## config.mk

```make
export PLATFORM = asap7
export DESIGN_NAME = alu_iter_unit
export DESIGN_NICKNAME = d
export VERILOG_FILES = /design/src/rtl/alu_pkg.sv /design/src/rtl/alu_comb.sv /design/src/rtl/alu_iter_unit.sv
export SDC_FILE = /design/constraint.sdc
export NUM_CORES = 1
export LEC_CHECK = 0
export ABC_AREA = 1
export ABC_CLOCK_PERIOD_IN_PS = 550
export BUFFER_PORTS_ARGS = -buffer_cell BUFx2_ASAP7_75t_R
export CORE_AREA = 0.5 0.5 15 16.6
export CORNER = WC
export DETAILED_ROUTE_END_ITERATION = 6
export DIE_AREA = 0 0 15.5 17.1
export GPL_TIMING_DRIVEN = 0
export PLACE_DENSITY = 0.77
export SYNTH_ARGS = -nofsm -noshare
export SYNTH_HDL_FRONTEND = slang
export SYNTH_SLANG_ARGS = --single-unit
```

## constraint.sdc

```tcl
# times in ps, capacitances in fF
create_clock -name clk -period 550 [get_ports clk]
set_clock_uncertainty 20 [all_clocks]
set_input_delay 110 -clock clk [delete_from_list [all_inputs] [get_ports clk]]
set_output_delay 110 -clock clk [all_outputs]
set_load 1 [all_outputs]
```

## src/rtl/alu_pkg.sv

```systemverilog
// Shared ALU definitions: operation codes used by the ALU controller and the
// iterative unit, plus the sequencer state encoding.
package alu_pkg;

    localparam logic [3:0] OP_AND = 4'b0000;
    localparam logic [3:0] OP_OR  = 4'b0001;
    localparam logic [3:0] OP_ADD = 4'b0010;
    localparam logic [3:0] OP_XOR = 4'b0011;
    localparam logic [3:0] OP_SLL = 4'b0100;
    localparam logic [3:0] OP_SRL = 4'b0101;
    localparam logic [3:0] OP_SRA = 4'b0111;
    localparam logic [3:0] OP_EQ  = 4'b1000;
    localparam logic [3:0] OP_SLT = 4'b1100;

    localparam int SHAMT_W = 5;

    typedef enum logic [1:0] {
        ST_IDLE  = 2'd0,
        ST_SHIFT = 2'd1,
        ST_DONE  = 2'd2
    } alu_state_e;

    function automatic logic is_shift_op(input logic [3:0] op);
        return (op == OP_SLL) || (op == OP_SRL) || (op == OP_SRA);
    endfunction

endpackage

```

## src/rtl/alu_comb.sv

```systemverilog
// Single-cycle ALU operations; shifts and unknown codes produce 0 here and are
// handled by the iterative sequencer in the parent.
module alu_comb
    import alu_pkg::*;
#(
    parameter int DATA_W = 32
) (
    input  logic [3:0]        op_i,
    input  logic [DATA_W-1:0] a_i,
    input  logic [DATA_W-1:0] b_i,
    output logic [DATA_W-1:0] y_o
);

    always_comb begin
        y_o = '0;
        case (op_i)
            OP_AND: y_o = a_i & b_i;
            OP_OR:  y_o = a_i | b_i;
            OP_ADD: y_o = a_i + b_i;
            OP_XOR: y_o = a_i ^ b_i;
            OP_EQ:  y_o = {{(DATA_W-1){1'b0}}, (a_i == b_i)};
            OP_SLT: y_o = {{(DATA_W-1){1'b0}}, ($signed(a_i) < $signed(b_i))};
            default: y_o = '0;
        endcase
    end

endmodule

```

## src/rtl/alu_iter_unit.sv

```systemverilog
// ALU with a one-bit-per-cycle shifter: single-cycle ops finish in one edge,
// shifts by n take n extra edges. Valid/ready handshake on both sides.
module alu_iter_unit
    import alu_pkg::*;
#(
    parameter int DATA_W = 32
) (
    input  logic              clk,
    input  logic              reset_n,
    input  logic              flush,
    input  logic              in_valid,
    output logic              in_ready,
    input  logic [3:0]        Operation,
    input  logic [DATA_W-1:0] SrcA,
    input  logic [DATA_W-1:0] SrcB,
    output logic              out_valid,
    input  logic              out_ready,
    output logic [DATA_W-1:0] ALUResult,
    output logic              Zero,
    output logic              busy
);

    alu_state_e          state_q, state_d;
    logic [DATA_W-1:0]   res_q, res_d;
    logic [SHAMT_W-1:0]  cnt_q, cnt_d;
    logic [3:0]          op_q, op_d;
    logic [DATA_W-1:0]   comb_y;
    logic [SHAMT_W-1:0]  shamt;

    assign shamt = SrcB[SHAMT_W-1:0];

    alu_comb #(.DATA_W(DATA_W)) u_comb (
        .op_i (Operation),
        .a_i  (SrcA),
        .b_i  (SrcB),
        .y_o  (comb_y)
    );

    always_comb begin
        state_d = state_q;
        res_d   = res_q;
        cnt_d   = cnt_q;
        op_d    = op_q;
        if (flush) begin
            state_d = ST_IDLE;
            cnt_d   = '0;
        end else begin
            case (state_q)
                ST_IDLE: begin
                    if (in_valid) begin
                        op_d = Operation;
                        if (is_shift_op(Operation)) begin
                            res_d = SrcA;
                            if (shamt != '0) begin
                                cnt_d   = shamt;
                                state_d = ST_SHIFT;
                            end else begin
                                state_d = ST_DONE;
                            end
                        end else begin
                            res_d   = comb_y;
                            state_d = ST_DONE;
                        end
                    end
                end
                ST_SHIFT: begin
                    // SRA: the MSB never changes while shifting right, so it
                    // still holds the original SrcA[31] on every step.
                    case (op_q)
                        OP_SLL:  res_d = {res_q[DATA_W-2:0], 1'b0};
                        OP_SRL:  res_d = {1'b0, res_q[DATA_W-1:1]};
                        default: res_d = {res_q[DATA_W-1], res_q[DATA_W-1:1]};
                    endcase
                    cnt_d = cnt_q - 1'b1;
                    if (cnt_q == SHAMT_W'(1)) state_d = ST_DONE;
                end
                ST_DONE: begin
                    if (out_ready) state_d = ST_IDLE;
                end
                default: state_d = ST_IDLE;
            endcase
        end
    end

    always_ff @(posedge clk or negedge reset_n) begin
        if (!reset_n) begin
            state_q <= ST_IDLE;
            res_q   <= '0;
            cnt_q   <= '0;
            op_q    <= OP_AND;
        end else begin
            state_q <= state_d;
            res_q   <= res_d;
            cnt_q   <= cnt_d;
            op_q    <= op_d;
        end
    end

    assign in_ready  = (state_q == ST_IDLE);
    assign out_valid = (state_q == ST_DONE);
    assign busy      = (state_q != ST_IDLE);
    assign ALUResult = res_q;
    assign Zero      = (res_q == '0);

endmodule

```

## asap7_excerpts/config.mk

```make
# Excerpt of asap7/config.mk
# The design's config.mk overrides what is set with ?=.
export DONT_USE_CELLS          = *x1p*_ASAP7* *xp*_ASAP7*
export DONT_USE_CELLS          += SDF* ICG*
export MIN_ROUTING_LAYER       ?= M2
export MIN_CLK_ROUTING_LAYER   ?= M4
export MAX_ROUTING_LAYER       ?= M7
```

## asap7_excerpts/tech.lef

```lef
# Excerpt of asap7/lef/asap7_tech_1x_201209.lef
LAYER M2
  TYPE ROUTING ;
  DIRECTION HORIZONTAL ;
  WIDTH 0.018 ;
  PITCH 0.045 0.036 ;
END M2
LAYER M3
  TYPE ROUTING ;
  DIRECTION VERTICAL ;
  PITCH 0.036 ;
  WIDTH 0.018 ;
END M3
LAYER M4
  TYPE ROUTING ;
  DIRECTION HORIZONTAL ;
  PITCH 0.048 ;
  WIDTH 0.024 ;
END M4
LAYER M5
  TYPE ROUTING ;
  DIRECTION VERTICAL ;
  PITCH 0.048 ;
  WIDTH 0.024 ;
END M5
LAYER M6
  TYPE ROUTING ;
  DIRECTION HORIZONTAL ;
  PITCH 0.064 ;
  WIDTH 0.032 ;
END M6
LAYER M7
  TYPE ROUTING ;
  DIRECTION VERTICAL ;
  PITCH 0.064 ;
  WIDTH 0.032 ;
  TYPE ROUTING ;
  DIRECTION VERTICAL ;
END M7
# Excerpt of asap7/lef/asap7sc7p5t_28_R_1x_220121a.lef
SITE asap7sc7p5t
  CLASS CORE ;
  SIZE 0.054 BY 0.270 ;
END asap7sc7p5t
```

## asap7_excerpts/setRC.tcl

```tcl
# Excerpt of asap7/setRC.tcl
# Resistance in kohm and capacitance in fF, per um of wire. Final timing uses extracted values instead.
set_layer_rc -layer M2 -resistance 4.62311E-02 -capacitance 1.84542E-01
set_layer_rc -layer M3 -resistance 3.63251E-02 -capacitance 1.53955E-01
set_layer_rc -layer M4 -resistance 2.03083E-02 -capacitance 1.89434E-01
set_layer_rc -layer M5 -resistance 1.93005E-02 -capacitance 1.71593E-01
set_layer_rc -layer M6 -resistance 1.18619E-02 -capacitance 1.76146E-01
set_layer_rc -layer M7 -resistance 1.25311E-02 -capacitance 1.47030E-01
set_wire_rc -signal -resistance 3.23151E-02 -capacitance 1.73323E-01
set_wire_rc -clock -resistance 5.13971E-02 -capacitance 1.44549E-01
```

## asap7_excerpts/cells.lib

```liberty
/* Parts of the Liberty data used for synthesis and timing (excerpt, values as in the source). It
   holds, for a selection of cell families, the type with the most total area after synthesis of the
   first run. Some cells of the worst setup path after layout of the first run are included. Delay
   tables are given for some arcs of that path, cut to the rows and columns near its slews and
   loads. The other tables are samples, cut to their first index points. Units and nominal
   conditions, the same in each file, are given once. Other cells, attributes and tables are
   omitted. */
/* asap7/lib/NLDM/asap7sc7p5t_AO_RVT_SS_nldm_211120.lib.gz */
library (asap7sc7p5t_AO_RVT_SS_nldm_211120) {
  delay_model : table_lookup;
  capacitive_load_unit (1,ff);
  leakage_power_unit : "1pW";
  time_unit : "1ps";
  voltage_unit : "1V";
  nom_temperature : 100;
  nom_voltage : 0.63;
  operating_conditions (PVT_0P63V_100C) {
    process : 1;
    temperature : 100;
    voltage : 0.63;
  }
  lu_table_template (delay_template_7x7_x1) {
    variable_1 : input_net_transition;
    variable_2 : total_output_net_capacitance;
  }
  cell (AO21x1_ASAP7_75t_R) {
    area : 0.08748;
    leakage_power () {
      value : 1595.57;
    }
    pin (Y) {
      direction : output;
      function : "(A1 * A2) + (B)";
      timing () {
        related_pin : "A1";
        timing_sense : positive_unate;
        timing_type : combinational;
        cell_rise (delay_template_7x7_x1) {
          index_1 ("10, 20");
          index_2 ("0.72, 1.44, 2.88");
          values ( \
            "25.7857, 31.0087, 40.6244", \
            "28.2136, 33.4025, 43.0214" \
          );
        }
      }
    }
    pin (A1) {
      direction : input;
      capacitance : 0.514506;
    }
    pin (A2) {
      direction : input;
      capacitance : 0.528252;
    }
    pin (B) {
      direction : input;
      capacitance : 0.529141;
    }
  }
}
/* asap7/lib/NLDM/asap7sc7p5t_INVBUF_RVT_SS_nldm_220122.lib.gz */
library (asap7sc7p5t_INVBUF_RVT_SS_nldm_211120) {
  lu_table_template (delay_template_7x7_x1) {
    variable_1 : input_net_transition;
    variable_2 : total_output_net_capacitance;
  }
  cell (BUFx2_ASAP7_75t_R) {
    area : 0.0729;
    pin (Y) {
      direction : output;
      function : "A";
      timing () {
        related_pin : "A";
        timing_sense : positive_unate;
        timing_type : combinational;
        cell_fall (delay_template_7x7_x1) {
          index_1 ("5, 10");
          index_2 ("1.44, 2.88, 5.76, 11.52");
          values ( \
            "27.6902, 32.3373, 40.2369, 54.6986", \
            "29.3422, 33.9744, 41.8852, 56.3616" \
          );
        }
      }
    }
    pin (A) {
      direction : input;
      capacitance : 0.5065;
    }
  }
}
/* asap7/lib/NLDM/asap7sc7p5t_OA_RVT_SS_nldm_211120.lib.gz */
library (asap7sc7p5t_OA_RVT_SS_nldm_211120) {
  lu_table_template (delay_template_7x7_x1) {
    variable_1 : input_net_transition;
    variable_2 : total_output_net_capacitance;
  }
  cell (OAI21x1_ASAP7_75t_R) {
    area : 0.11664;
    leakage_power () {
      value : 1909.21;
    }
    pin (Y) {
      direction : output;
      function : "(!A1 * !A2) + (!B)";
      timing () {
        related_pin : "A1";
        timing_sense : negative_unate;
        timing_type : combinational;
        cell_fall (delay_template_7x7_x1) {
          index_1 ("20, 40");
          index_2 ("1.44, 2.88, 5.76");
          values ( \
            "17.9204, 24.3574, 37.0268", \
            "22.0894, 29.4123, 42.3568" \
          );
        }
      }
    }
    pin (A1) {
      direction : input;
      capacitance : 1.02824;
    }
    pin (A2) {
      direction : input;
      capacitance : 0.874367;
    }
    pin (B) {
      direction : input;
      capacitance : 1.16756;
    }
  }
}
/* asap7/lib/NLDM/asap7sc7p5t_SEQ_RVT_SS_nldm_220123.lib */
library (asap7sc7p5t_SEQ_RVT_SS_nldm_220123) {
  power_lut_template (passive_power_template_7x1) {
    variable_1 : input_transition_time;
  }
  cell (DFFASRHQNx1_ASAP7_75t_R) {
    area : 0.37908;
    leakage_power () {
      value : 4004.39;
    }
    pin (QN) {
      direction : output;
      function : "IQN";
    }
    pin (CLK) {
      direction : input;
      capacitance : 0.433982;
      internal_power () {
        when : "(!D * !RESETN * !SETN * !QN)";
        rise_power (passive_power_template_7x1) {
          index_1 ("5, 10, 20");
          values ( \
            "0.212268, 0.210696, 0.208206" \
          );
        }
      }
    }
    pin (D) {
      direction : input;
      capacitance : 0.527811;
    }
    pin (RESETN) {
      direction : input;
      capacitance : 0.704025;
    }
    pin (SETN) {
      direction : input;
      capacitance : 1.02641;
    }
    ff (IQN,IQNN) {
      clear : "!SETN";
      clocked_on : "CLK";
      next_state : "!D";
      preset : "!RESETN";
    }
  }
}
/* asap7/lib/NLDM/asap7sc7p5t_SIMPLE_RVT_SS_nldm_211120.lib.gz */
library (asap7sc7p5t_SIMPLE_RVT_SS_nldm_211120) {
  lu_table_template (delay_template_7x7_x1) {
    variable_1 : input_net_transition;
    variable_2 : total_output_net_capacitance;
  }
  cell (NOR2x1_ASAP7_75t_R) {
    area : 0.08748;
    pin (Y) {
      direction : output;
      function : "(!A * !B)";
      timing () {
        related_pin : "B";
        timing_sense : negative_unate;
        timing_type : combinational;
        cell_fall (delay_template_7x7_x1) {
          index_1 ("40, 80, 160");
          index_2 ("0.72, 1.44, 2.88");
          values ( \
            "20.5977, 25.8017, 33.9297", \
            "27.8939, 35.2207, 46.3748", \
            "38.4387, 48.4326, 64.1508" \
          );
        }
      }
    }
    pin (A) {
      direction : input;
      capacitance : 0.940205;
    }
    pin (B) {
      direction : input;
      capacitance : 0.955654;
    }
  }
  cell (OR3x1_ASAP7_75t_R) {
    area : 0.08748;
    pin (Y) {
      direction : output;
      function : "(A) + (B) + (C)";
      timing () {
        related_pin : "A";
        timing_sense : positive_unate;
        timing_type : combinational;
        cell_fall (delay_template_7x7_x1) {
          index_1 ("10, 20, 40");
          index_2 ("2.88, 5.76, 11.52");
          values ( \
            "55.5728, 71.062, 99.6926", \
            "57.772, 73.2835, 101.901", \
            "63.2867, 78.7947, 107.433" \
          );
        }
      }
    }
    pin (A) {
      direction : input;
      capacitance : 0.549179;
    }
    pin (B) {
      direction : input;
      capacitance : 0.510903;
    }
    pin (C) {
      direction : input;
      capacitance : 0.511424;
    }
  }
}
```

* Word level (Yosys, flattened, before mapping) *
Index checks and enable logic that the tools add are counted.

word-level totals
  output and inout port bits = 36
  logic and storage cells = 64
  bits in registers = 43
  input bits = 73

operators by class
  $add $sub $neg = 2
  order comparisons = 1
  equal/unequal tests = 21
  bitwise gates (word level) = 4
  reductions and logical operators = 14
  multiplexer cells = 17

operators with widths
  kind                   number
  $pmux W32 S6           1
  $pmux W32 S2           2
  $mux W32               2
  $add A32 B32 Y32       1
  $and A32 B32 Y32       1
  $eq A32 B32 Y1         1
  $logic_not A32 Y1      1
  $lt A32 B32 Y1         1
  $or A32 B32 Y32        1
  $xor A32 B32 Y32       1
  $eq A4 B3 Y1 const B   5
  $mux W5                4
  $mux W2                6
  $pmux W5 S2            1
  $ne A3 B2 Y1 const B   3
  $reduce_and A3 Y1      3
  $eq A4 B2 Y1 const B   2
  $eq A4 B4 Y1 const B   2
  $reduce_and A4 Y1      2
  $ne A3 B3 Y1 const B   2
  $pmux W2 S3            1
  $eq A5 B1 Y1 const B   1
  $reduce_bool A5 Y1     1
  $sub A5 B1 Y5 const B  1
  11 further kinds       13

* Longest topological paths before layout *
Gate-level depths: netlist of the first run.

  depth in word-level cells = 7
  depth in mapped cells = 15
  depth with buffers taken out = 14

* By module *
A second synthesis of the first run with hierarchy kept.

second synthesis, totals
  cell total of the unflattened synthesis = 1174
  area total of the unflattened synthesis = 127.108 µm²

modules (own cells, without submodules)
  module         sequential area each (µm²)  times used  area each (µm²)  cells an instance
  alu_comb       0.000                       1           67.943           702
  alu_iter_unit  16.300                      1           59.166           472

* Worst setup path after synthesis of the first run *
No wires, ideal clock.

  kind = input port to flip-flop
  from = input port SrcB[0]
  to = register res_q[28], in the netlist ALUResult[28]
  slack = -22.2 ps
  required time = 493.0 ps
  setup time = 37.0 ps
  cell stages on the path = 15
  arrival time = 515.2 ps
  path through = BUFx2 > NAND2x1 > INVx1 > FAx1 > INVx1 > NAND3x1 > NAND2x1 > AOI21x1 > INVx2 > AOI21x1 > OAI21x1 > AND2x2 > OAI21x1 > NAND2x1 > AOI21x1

between the ends
  cells in the longest elaborated chain, start to end = 5

ends and longest elaborated chain
  item                  RTL line             text
  start, declared       alu_iter_unit.sv:15  input logic [DATA_W-1:0] SrcB,
  $add A32 B32 Y32      alu_comb.sv:19       OP_ADD: y_o = a_i + b_i;
  $pmux W32 S6          alu_comb.sv:16       case (op_i)
  $mux W32              alu_iter_unit.sv:52  if (is_shift_op(Operation)) begin
  $mux W32              alu_iter_unit.sv:50  if (in_valid) begin
  $pmux W32 S2          alu_iter_unit.sv:48  case (state_q)
  end signal, assigned  alu_iter_unit.sv:93  res_q <= res_d;
  end, declared         alu_iter_unit.sv:24  logic [DATA_W-1:0] res_q, res_d;

No other way between the ends. The select of a mux whose other input is x is not followed.
A chain may end at the register's enable or synchronous reset.

* Worst setup path after layout of the first run *
  from = input port Operation[1]
  to = register res_q[9], in the netlist ALUResult[9]

between the ends
  cells in the longest elaborated chain, start to end = 6
  elaborated cells on any way between the ends = 15
  classes of those cells = eq/ne: 8; mux: 4; reduce/logical: 3

ends and longest elaborated chain
  item                                                                  RTL line             text
  start, declared                                                       alu_iter_unit.sv:13  input logic [3:0] Operation,
  parallel branches: the longest is 3 deep, another holds $pmux W32 S6  --
  $mux W32 (*)                                                          alu_iter_unit.sv:52
  $mux W32 (*)                                                          alu_iter_unit.sv:50
  $pmux W32 S2 (*)                                                      alu_iter_unit.sv:48

Mark *: on every way between the ends. The select of a mux whose other input is x is not followed.

* The excerpt's cells in the synthesized netlist of the first run *
cells by type
  library cell      number  total area (µm²)
  DFFASRHQNx1       43      16.300
  OAI21x1           98      11.431
  AO21x1            125     10.935
  NOR2x1            115     10.060
  BUFx2             32      2.333
  OR3x1             18      1.575
  other types (36)  660     60.478
  all cells         1091    113.112

* Cell delays on the worst setup path of the routed design of the first run *
With extracted wires. A load is pins plus wire; the timer also models wire resistance, so a delay can differ from the table's value at that load.

launch
  kind = input port to flip-flop
  arrival at the input port = 110.0 ps

arc by arc
  library cell  pins     edges         wire delay to the input (ps)  slew at the input (ps)  load capacitance (fF)  arc delay (ps)
  BUFx2         A -> Y   fall -> fall  0.0                           0.1                     3.53                   32.4
  INVx1         A -> Y   fall -> rise  0.2                           25.6                    3.20                   33.4
  NOR2x1        B -> Y   rise -> fall  0.2                           52.2                    1.26                   27.2
  OR3x1         A -> Y   fall -> fall  0.1                           26.1                    8.14                   85.9
  INVx2         A -> Y   fall -> rise  1.3                           95.8                    9.64                   66.9
  BUFx2         A -> Y   rise -> rise  0.5                           92.5                    9.96                   77.1
  AO21x1        B -> Y   rise -> rise  2.3                           81.2                    0.62                   38.1
  AO21x1        A1 -> Y  rise -> rise  0.0                           17.7                    1.74                   34.8
  OAI21x1       A1 -> Y  rise -> fall  0.2                           32.1                    2.08                   23.4
  AOI22x1       B1 -> Y  fall -> rise  0.5                           41.7                    0.67                   26.8

at the end point
  arrival time = 561.3 ps
  required time = 578.0 ps
  slack = 16.7 ps

==> results_dict.tcl, run 1 <==
set metrics [dict create \
    outcome "finished clean" \
    first_pass_iters 4 \
    ant_nets 0 \
    final_area_um2 127 \
    grt_pass1_wl_mm 4.37 \
    clk_pin_slew_ps 37 \
    die_area_um2 265 \
    arrival_ps 561 \
    required_ps 578 \
    slowest_delay_ps 86 \
    worstSetupStartpointType "input pin" \
    nets 1320 \
    post-cts-setup-buffer-count 0 \
    post_dp_cell_area_um2 126 \
    m3_usage_pct 27.4 \
    use_m4_pct 1.31 \
    hold_path_class "input pin to async pin" \
    die_w_um 15.5 \
    vias 9735 \
    fp.coreArea_um2 230 \
    critPathMaxFanout 10 \
    vias_per_cell 7.14 \
    io_pins 109 \
    area_delta_synth_final_pct 12.6 \
    worst_pin_slew_ps 126 \
    tritoncts "built" \
    clock.fmax_mhz 1880 \
    synth_most_common_cell "INVx1" \
    drtIter0Drc 194 \
    r2r_slack_ps 32 \
    ys_seq_area_share_pct 14.4 \
    drv_slew 0 \
    rows 59 \
    cts_sinks 43 \
    worstPathCellList "BUFx2, INVx1, NOR2x1, OR3x1, INVx2, BUFx2, AO21x1, AO21x1, OAI21x1, AOI22x1" \
    relSlewSlack_pct 60.6 \
    drc 0 \
    rsz0062_at_grt "false" \
    n_fill_cell 1329 \
    clk_latency_ps 83 \
    grtUsagem2_pct 29.5 \
    irDropWorstVdd_v 0.00129 \
    fp.dieH_um 17.1 \
    routed_wirelength_mm 2.76 \
    path_class "input pin to flop" \
    ys_ff_latch 43 \
    wire_per_inst_um 2.02 \
    drive_gt1_share_pct 29.9 \
    worst-path-buf-inv 4 \
    synth_area_um2 113 \
    synth_top_cell_by_area "DFFASRHQNx1" \
    yosys.cell_types.count 42 \
    max_cap_violations 0 \
    h-tree-depth 2 \
    cp.depth 10 \
    dp_hpwl_mm 2.33 \
    cts-buffers-inserted 5 \
    cp_top_family "buffers and inverters" \
    start_util_pct 49.2 \
    crit_slowest_cell "OR3x1" \
    power.leakage_nw 1320 \
    ys_top_cells_by_area "DFFASRHQNx1 14%, OAI21x1 10%, AO21x1 9.7%, NOR2x1 8.9%, NAND2x1 8.0%" \
    cp-startpoint "Operation[1]" \
    r2r_end "ALUResult[16]" \
    syn_area_per_cell_um2 0.104 \
    busiest_layer "M2" \
    async_reset_ff_share_pct 100 \
    cts-root-buf "BUFx4" \
    yosys-top-cells-count "172 x INVx1, 125 x AO21x1, 115 x NOR2x1" \
    period_share_pct 97.0 \
    postLayoutCoreUtil_pct 55.4 \
    synth_top_cell_area_share_pct 14.4 \
    yosysWarnings 1 \
    antennaDiodeCount 0 \
    setup_viol 0 \
    worstReg2RegStart "state_q[1]" \
    endpoint_kind "flop" \
    ys.flop_type "DFFASRHQNx1" \
    grt_max_degree 44 \
    port_buffers 103 \
    synth_cells 1091 \
    place.gp.congestion 0.600 \
    track_usage_pct 12.6 \
    worstRegToRegCells 9 \
    globalRouteOverflowTotal 0 \
    power_density_nw_per_um2 3220 \
    first_global_vias 9002 \
    cts_buffer_depth 2 \
    hold_violations 0 \
    layout_min_cycle_time_ps 533 \
]
==> per-layer routing <==
layer / wire [um] / vias to the layer above
M5: 53 / 0
M2: 964 / 5227
M3: 1450 / 576
M7: 0 / -
M4: 291 / 74
M1: - / 3858
M6: 0 / 0
==> flip-flops by register name, summed over array words and instances, names as in the netlist <==
name,cells
ALUResult,32
cnt_q,5
op_q,4
state_q,2
==> metrics by stage <==
step | worst slack (ps) | setup TNS (ps) | instances | hold slack [ps] | total power [mW]
after global placement | -64.3 | -1052 | 1354 | 74.0 | 0.370
after detailed placement | -68.9 | -1100 | 1354 | 75.2 | 0.372
after floorplan | 2.74 | 0 | 1133 | 61.8 | 0.309
after CTS | 15.7 | 0 | 1361 | 36.4 | 0.409
after global routing | 4.90 | 0 | 1364 | 21.2 | 0.428
final | 16.7 | 0 | 1364 | 21.9 | 0.410
==> cell usage in the layout (no fill, tap or decap), drive strengths merged, types with 10 or more instances in the layout <==
cell type,n
MAJ,18
AO32,18
AND4,10
AO21,126
TIEHI,43
DFFASRHQN,43
XNOR2,15
INV,185
OAI21,98
AND3,17
AOI22,12
OR2,20
XOR2,22
AND2,74
AOI21,75
NAND2,110
NOR2,121
BUF,155
OA21,28
OR3,18
==> where the power goes <==
group	switching (mW)	leakage, nW	internal (mW)
sequential	0.0252	101	0.0924
clock	0.0232	10.3	0.0149
combinational	0.143	1210	0.110
==> worst register-to-register path, delay by kind of cell (launching register included) <==
kind	cells	stage delay, ps
DFF	1	90
buffers and inverters	6	268
AOI/OAI and AO/OA	2	68
and+or+nand+nor	1	38
==> repair_timing <==
action	4_1_cts	5_1_grt
hold buffers	0	1
endpoints found under the hold margin	0	5
resized for setup	0	1
endpoints found under the setup margin	0	5
==> layout make-up <==
cell class | count | area [um^2] | area share (%)
multi-input combinational | 820 | 84.9 | 66.7
tap | 118 | 3.44 | 2.70
inverter | 184 | 8.24 | 6.47
sequential | 43 | 16.3 | 12.8
buffer | 43 | 3.82 | 3.00
clock buffer | 6 | 0.583 | 0.458
clock inverter | 1 | 0.0729 | 0.0573
timing repair buffer | 106 | 8.11 | 6.37
tie | 43 | 1.88 | 1.48
==> worst max-delay path by stage <==
stage                               end  slack (ps)
after global routing      ALUResult[28]           5
after CTS                 ALUResult[14]          16
after floorplan           ALUResult[28]           3
after global placement    ALUResult[28]         -64
final                      ALUResult[9]          17
after detailed placement  ALUResult[28]         -69
==> cell families (layout without fill, tap and decap cells) <==
logic type,count (synthesis),count (layout),share of synthesized area [%]
fa+ha+maj,19,19,2.27
compound gates,379,379,36.2
buf+inv,227,340,10.6
flops,43,43,14.4
xor+xnor,37,37,5.25
simple gates,385,385,31.2
other cells,1,43,0.0387
(Power assumes the default switching activity.)
==> run 2: changes to the inputs <==
--- a/config.mk
+++ b/config.mk
@@ -10,6 +10,7 @@
 export BUFFER_PORTS_ARGS = -buffer_cell BUFx2_ASAP7_75t_R
 export CORE_AREA = 0.5 0.5 15 16.6
 export CORNER = WC
+export CTS_BUF_LIST = BUFx8_ASAP7_75t_R
 export DETAILED_ROUTE_END_ITERATION = 6
 export DIE_AREA = 0 0 15.5 17.1
 export GPL_TIMING_DRIVEN = 0
==> run 2 against run 1 <==
  * Via count is 1.1% higher
  * Worst hold slack worse by 4.9 ps
  * Non-clock buffer count is 3 higher
  * Critical endpoint is now ALUResult[13]
  * Worst setup slack worse by 14 ps
  * Register-to-register slack hardly changed
  * Final area is 0.44% higher
  * Largest cell class unchanged
  * Power is 2.9% higher
  * Count of clock-buffer cells in the layout is 1 lower
  * Sequential cell count stayed put
  * Utilization is 0.24 points higher
==> results_dict.tcl, run 2 (synthesis results as in run 1) <==
set metrics [dict create \
    outcome "finished clean" \
    drc 0 \
    layout_min_cycle_time_ps 547 \
    placed_cells 1354 \
    grt_pass1_wl_mm 4.38 \
    fp.dieH_um 17.1 \
    port_buffers 103 \
    period_share_pct 99.5 \
    required_ps 564 \
    grt_max_degree 44 \
    drtIter0Drc 220 \
    start_util_pct 49.2 \
    first_pass_iters 4 \
    dp_hpwl_mm 2.33 \
    final_cell_mix "172 x INVx1, 138 x BUFx2, 125 x AO21x1" \
    final_area_um2 128 \
    clock.fmax_mhz 1830 \
    clk_pin_slew_ps 24 \
    die_w_um 15.5 \
    rows 59 \
    fin_cells 1367 \
    finalWorstSetupSlack_ps 3.02 \
    switching_share_pct 45.6 \
    hold_violations 0 \
    worstSetupStartpointType "input pin" \
    power.leakage_nw 1330 \
    place.gp.congestion 0.600 \
    largest_reg_flops 32 \
    cp-startpoint "Operation[1]" \
    cts-buffers-inserted 5 \
    worstReg2RegStart "state_q[1]" \
    drv_slew 0 \
    vias_per_cell 7.20 \
    ant_nets 0 \
    cts-root-buf "BUFx8" \
    die_area_um2 265 \
    pre_cts_ws_ps -68.9 \
    vias 9839 \
    globalRouteOverflowTotal 0 \
    hold_path_class "input pin to async pin" \
    drive_gt1_share_pct 29.9 \
    p_int_mw 0.229 \
    track_usage_pct 12.6 \
    max_cap_violations 0 \
    arrival_ps 561 \
    area_delta_synth_final_pct 13.1 \
    clk_latency_ps 69 \
    routed_wirelength_mm 2.76 \
    final_common_cell "INVx1" \
    first_global_vias 9005 \
    setup_viol 0 \
    switchingPower_mw 0.193 \
    worst_pin_slew_ps 129 \
    hold_buffers 0 \
    relSlewSlack_pct 59.6 \
    final.setup.tns_ps 0 \
    antennaDiodeCount 0 \
    io_pins 109 \
    post_dp_cell_area_um2 126 \
    wire_per_inst_um 2.02 \
    h-tree-depth 2 \
    clkPwrFrac_pct 11.6 \
    tritoncts "built" \
    power_density_nw_per_um2 3300 \
    nets 1323 \
    comb_power_share_pct 60.4 \
    endpoint_kind "flop" \
    fp.coreArea_um2 230 \
    cts_buffer_depth 2 \
    irDropWorstVdd_v 0.00149 \
    cts_sinks 43 \
    sequentialPowerShare_pct 28.0 \
    critPathMaxFanout 10 \
    path_class "input pin to flop" \
]
-- run 2: cell type report --
type                            instances  area, um^2
Buffer                                 43        3.82
Clock buffer                            5       0.875
Clock inverter                          2       0.117
Tap cell                              118        3.44
Multi-Input combinational cell        820        84.9
Tie cell                               43        1.88
Fill cell                            1325         102
Sequential cell                        43        16.3
Inverter                              184        8.24
Timing Repair Buffer                  109        8.33
-- run 2: power by group through the flow --
stage          sequential, mW  combinational, mW  clock (mW)
6_report                0.118              0.255      0.0492
4_1_cts                 0.118              0.254      0.0493
5_1_grt                 0.120              0.268      0.0515
3_5_place_dp            0.119              0.253           0
2_1_floorplan           0.114              0.195           0
3_3_place_gp            0.119              0.251           0
-- run 2: metal layers --
metal | track usage (%) | wire, um
M7 | 0 | 0
M6 | 0 | 0
M5 | 2.15 | 53
M4 | 1.36 | 292
M3 | 27.4 | 1450
M2 | 29.6 | 964
-- run 2: what timing repair did --
action	4_1_cts	5_1_grt
hold endpoints to repair	0	0
endpoints found under the setup margin	0	4
resized for setup	0	1
setup buffers	0	4
-- run 2: per-stage QoR --
| step | total power [mW] | hold WS (ps) | util, % |
|---|---|---|---|
| 3_5_place_dp | 0.372 | 75.2 | 54.9 |
| 3_3_place_gp | 0.370 | 74.0 | 54.9 |
| 6_report | 0.423 | 17.0 | 55.7 |
| 4_1_cts | 0.421 | 54.1 | 55.3 |
| 2_1_floorplan | 0.309 | 61.8 | - |
| 5_1_grt | 0.440 | 17.0 | 55.7 |
-- run 2: critical path, cell delays in order --
cell and delay [ps]:
BUFx2 32, INVx1 33, NOR2x1 27, OR3x1 87, INVx2 67, BUFx2 77, AO21x1 39, AO21x1 34
OAI21x1 22, AOI22x1 26
-- run 2: path summary, 6_finish.rpt --
| path | endpoint | slack (ps) | cells after the start |
|---|---|---|---|
| max reg2reg | ALUResult[16] | 34 | 9 |
| min in group clk | op_q[2] | 55 | 2 |
| max | ALUResult[13] | 3 | 10 |
| min reg2reg | ALUResult[3] | 75 | 1 |
| max in group asynchronous | ALUResult[21] | 391 | 3 |
| min | state_q[0] | 17 | 1 |
==> run 3: changes to the inputs <==
--- a/config.mk
+++ b/config.mk
@@ -6,15 +6,16 @@
 export NUM_CORES = 1
 export LEC_CHECK = 0
 export ABC_AREA = 1
-export ABC_CLOCK_PERIOD_IN_PS = 550
-export BUFFER_PORTS_ARGS = -buffer_cell BUFx2_ASAP7_75t_R
+export ABC_CLOCK_PERIOD_IN_PS = 543
 export CORE_AREA = 0.5 0.5 15 16.6
 export CORNER = WC
 export CTS_BUF_LIST = BUFx8_ASAP7_75t_R
 export DETAILED_ROUTE_END_ITERATION = 6
 export DIE_AREA = 0 0 15.5 17.1
+export DONT_BUFFER_PORTS = 1
 export GPL_TIMING_DRIVEN = 0
-export PLACE_DENSITY = 0.77
+export PLACE_DENSITY = 0.7
+export SLEW_MARGIN = 15
 export SYNTH_ARGS = -nofsm -noshare
 export SYNTH_HDL_FRONTEND = slang
 export SYNTH_SLANG_ARGS = --single-unit
==> constraint.sdc (replaced) <==
# times in ps, capacitances in fF
create_clock -name clk -period 543 [get_ports clk]
set_clock_uncertainty 20 [all_clocks]
set_input_delay 108.6 -clock clk [delete_from_list [all_inputs] [get_ports clk]]
set_output_delay 108.6 -clock clk [all_outputs]
set_load 1 [all_outputs]
==> run 3 against run 2 <==
  * Count of clock-buffer cells in the layout is the same
  * Utilization shrank 3.5 points
  * Worst hold slack gained 0.84 ps
  * Final cell count shrank 7.8%
  * Largest cell class unchanged
  * Highest routed layer unchanged
==> results_dict.tcl, run 3 (synthesis results as in run 1) <==
set metrics [dict create \
    final.setup.tns_ps 0 \
    final_cell_mix "172 x INVx1, 125 x AO21x1, 114 x NOR2x1" \
    fin_cells 1260 \
    setup_viol 0 \
    required_ps 561 \
    m4_wirelength_um 274 \
    postLayoutCoreUtil_pct 52.2 \
    critPathMaxFanout 6 \
    vias_per_cell 7.34 \
    worst_pin_slew_ps 137 \
    tritoncts "built" \
    first_pass_iters 4 \
    rows 59 \
    vias 9245 \
    crit_slowest_cell "NAND3x1" \
    antennaDiodeCount 0 \
    slowest_delay_ps 44 \
    first_global_vias 8465 \
    ant_nets 0 \
    area_delta_synth_final_pct 5.94 \
    cts-buffers-inserted 5 \
    drt-m2-wl_mm 1.01 \
    nets 1215 \
    clk_latency_ps 69 \
    drc 0 \
    largest_reg_flops 32 \
    worstPathCellList "BUFx6f, NAND2x2, INVx2, FAx1, INVx1, NAND3x1, NAND2x1, AOI21x1, INVx2, AOI21x1, OAI21x1, AND2x2, OAI21x1, NAND2x1, AOI21x1" \
    drive_gt1_share_pct 23.4 \
    worstSetupStartpointType "input pin" \
    irDropWorstVdd_v 0.00153 \
    post-cts-setup-buffer-count 0 \
    wire_per_inst_um 2.23 \
    grtUsagem2_pct 29.5 \
    final_area_um2 120 \
    path_class "input pin to flop" \
    endpoint_kind "flop" \
    h-tree-depth 2 \
    post_dp_cell_area_um2 119 \
    port_buffers 0 \
    arrival_ps 540 \
    m3_usage_pct 27.5 \
    start_util_pct 49.2 \
    grt_pass1_wl_mm 4.33 \
    drtIter0Drc 182 \
    drv_slew 0 \
    outcome "finished clean" \
    hold_path_class "input pin to async pin" \
    globalRouteOverflowTotal 0 \
    io_pins 109 \
    final_common_cell "INVx1" \
    max_cap_violations 0 \
    cts-root-buf "BUFx8" \
    busiest_layer "M2" \
    rsz0062_at_grt "false" \
    fp.dieH_um 17.1 \
    cts_sinks 43 \
    placed_cells 1251 \
    grt_max_degree 44 \
    track_usage_pct 12.7 \
    die_w_um 15.5 \
    wl_m3_mm 1.43 \
    clk_pin_slew_ps 25 \
    hold_violations 0 \
    layout_min_cycle_time_ps 522 \
    cp_top_family "simple AND/OR/NAND/NOR gates" \
    path_common_cell "AOI21x1" \
    n_fill_cell 1386 \
    relSlewSlack_pct 57.1 \
    worst-path-buf-inv 4 \
    fp.coreArea_um2 230 \
    power_density_nw_per_um2 3300 \
    use_m4_pct 1.61 \
    die_area_um2 265 \
    dp_hpwl_mm 2.36 \
    cts_buffer_depth 2 \
    clock.fmax_mhz 1920 \
    power.leakage_nw 1220 \
    place.gp.congestion 0.585 \
    period_share_pct 96.1 \
    routed_wirelength_mm 2.81 \
]
-- run 3: worst register-to-register path, stage by stage, from the launching register on --
cell         delay, ps
DFFASRHQNx1         87
BUFx2               53
INVx2               33
NOR2x2              39
INVx1               35
BUFx3               48
BUFx6f              43
BUFx4f              55
OAI21x1             39
AOI22x1             27
-- run 3: path summary, 6_finish.rpt --
| path | startpoint | endpoint | slack, ps | depth (start not counted) |
|---|---|---|---|---|
| worst min-delay path | reset_n | cnt_q[2] | 18 | 1 |
| worst max-delay path | SrcB[0] | ALUResult[28] | 21 | 15 |
| max in group asynchronous | reset_n | ALUResult[17] | 440 | 1 |
| min in group clk | Operation[2] | op_q[2] | 23 | 1 |
| worst min register to register | ALUResult[3] | ALUResult[3] | 72 | 1 |
| worst max register to register | state_q[1] | ALUResult[16] | 30 | 9 |
-- run 3: report_power, final --
group,switching [mW],total (mW),internal (mW)
Combinational,0.132,0.225,0.0918
Clock,0.0250,0.0509,0.0259
Sequential,0.0255,0.120,0.0941
Total,0.182,0.395,0.212
-- run 3: layout make-up --
cell class | instances | area (um^2) | area share, %
multi-input combinational | 820 | 84.9 | 70.8
sequential | 43 | 16.3 | 13.6
inverter | 184 | 8.24 | 6.87
buffer | 43 | 3.88 | 3.24
tap | 118 | 3.44 | 2.87
tie | 43 | 1.88 | 1.57
clock buffer | 5 | 0.875 | 0.730
clock inverter | 3 | 0.190 | 0.158
timing repair buffer | 1 | 0.146 | 0.122
-- run 3: per-stage QoR --
stage / power [mW] / setup slack [ps] / hold slack [ps]
final: 0.395 / 21.3 / 17.8
after global routing: 0.412 / 2.99 / 18.6
after CTS: 0.395 / 9.16 / 22.0
after detailed placement: 0.343 / -51.6 / 62.2
after global placement: 0.341 / -47.3 / 62.1
after floorplan: 0.313 / 3.64 / 60.4
-- run 3: layer usage --
| metal | vias to the layer above | part of all wire (%) |
|---|---|---|
| M7 | - | 0 |
| M6 | 0 | 0 |
| M5 | 0 | 3.4 |
| M4 | 80 | 9.7 |
| M3 | 537 | 51 |
| M2 | 4979 | 36 |
| M1 | 3649 | - |
-- run 3: what timing repair did --
item | CTS | global route
endpoints found under the setup margin | 0 | 9
hold endpoints to repair | 43 | 0
hold buffers | 1 | 0
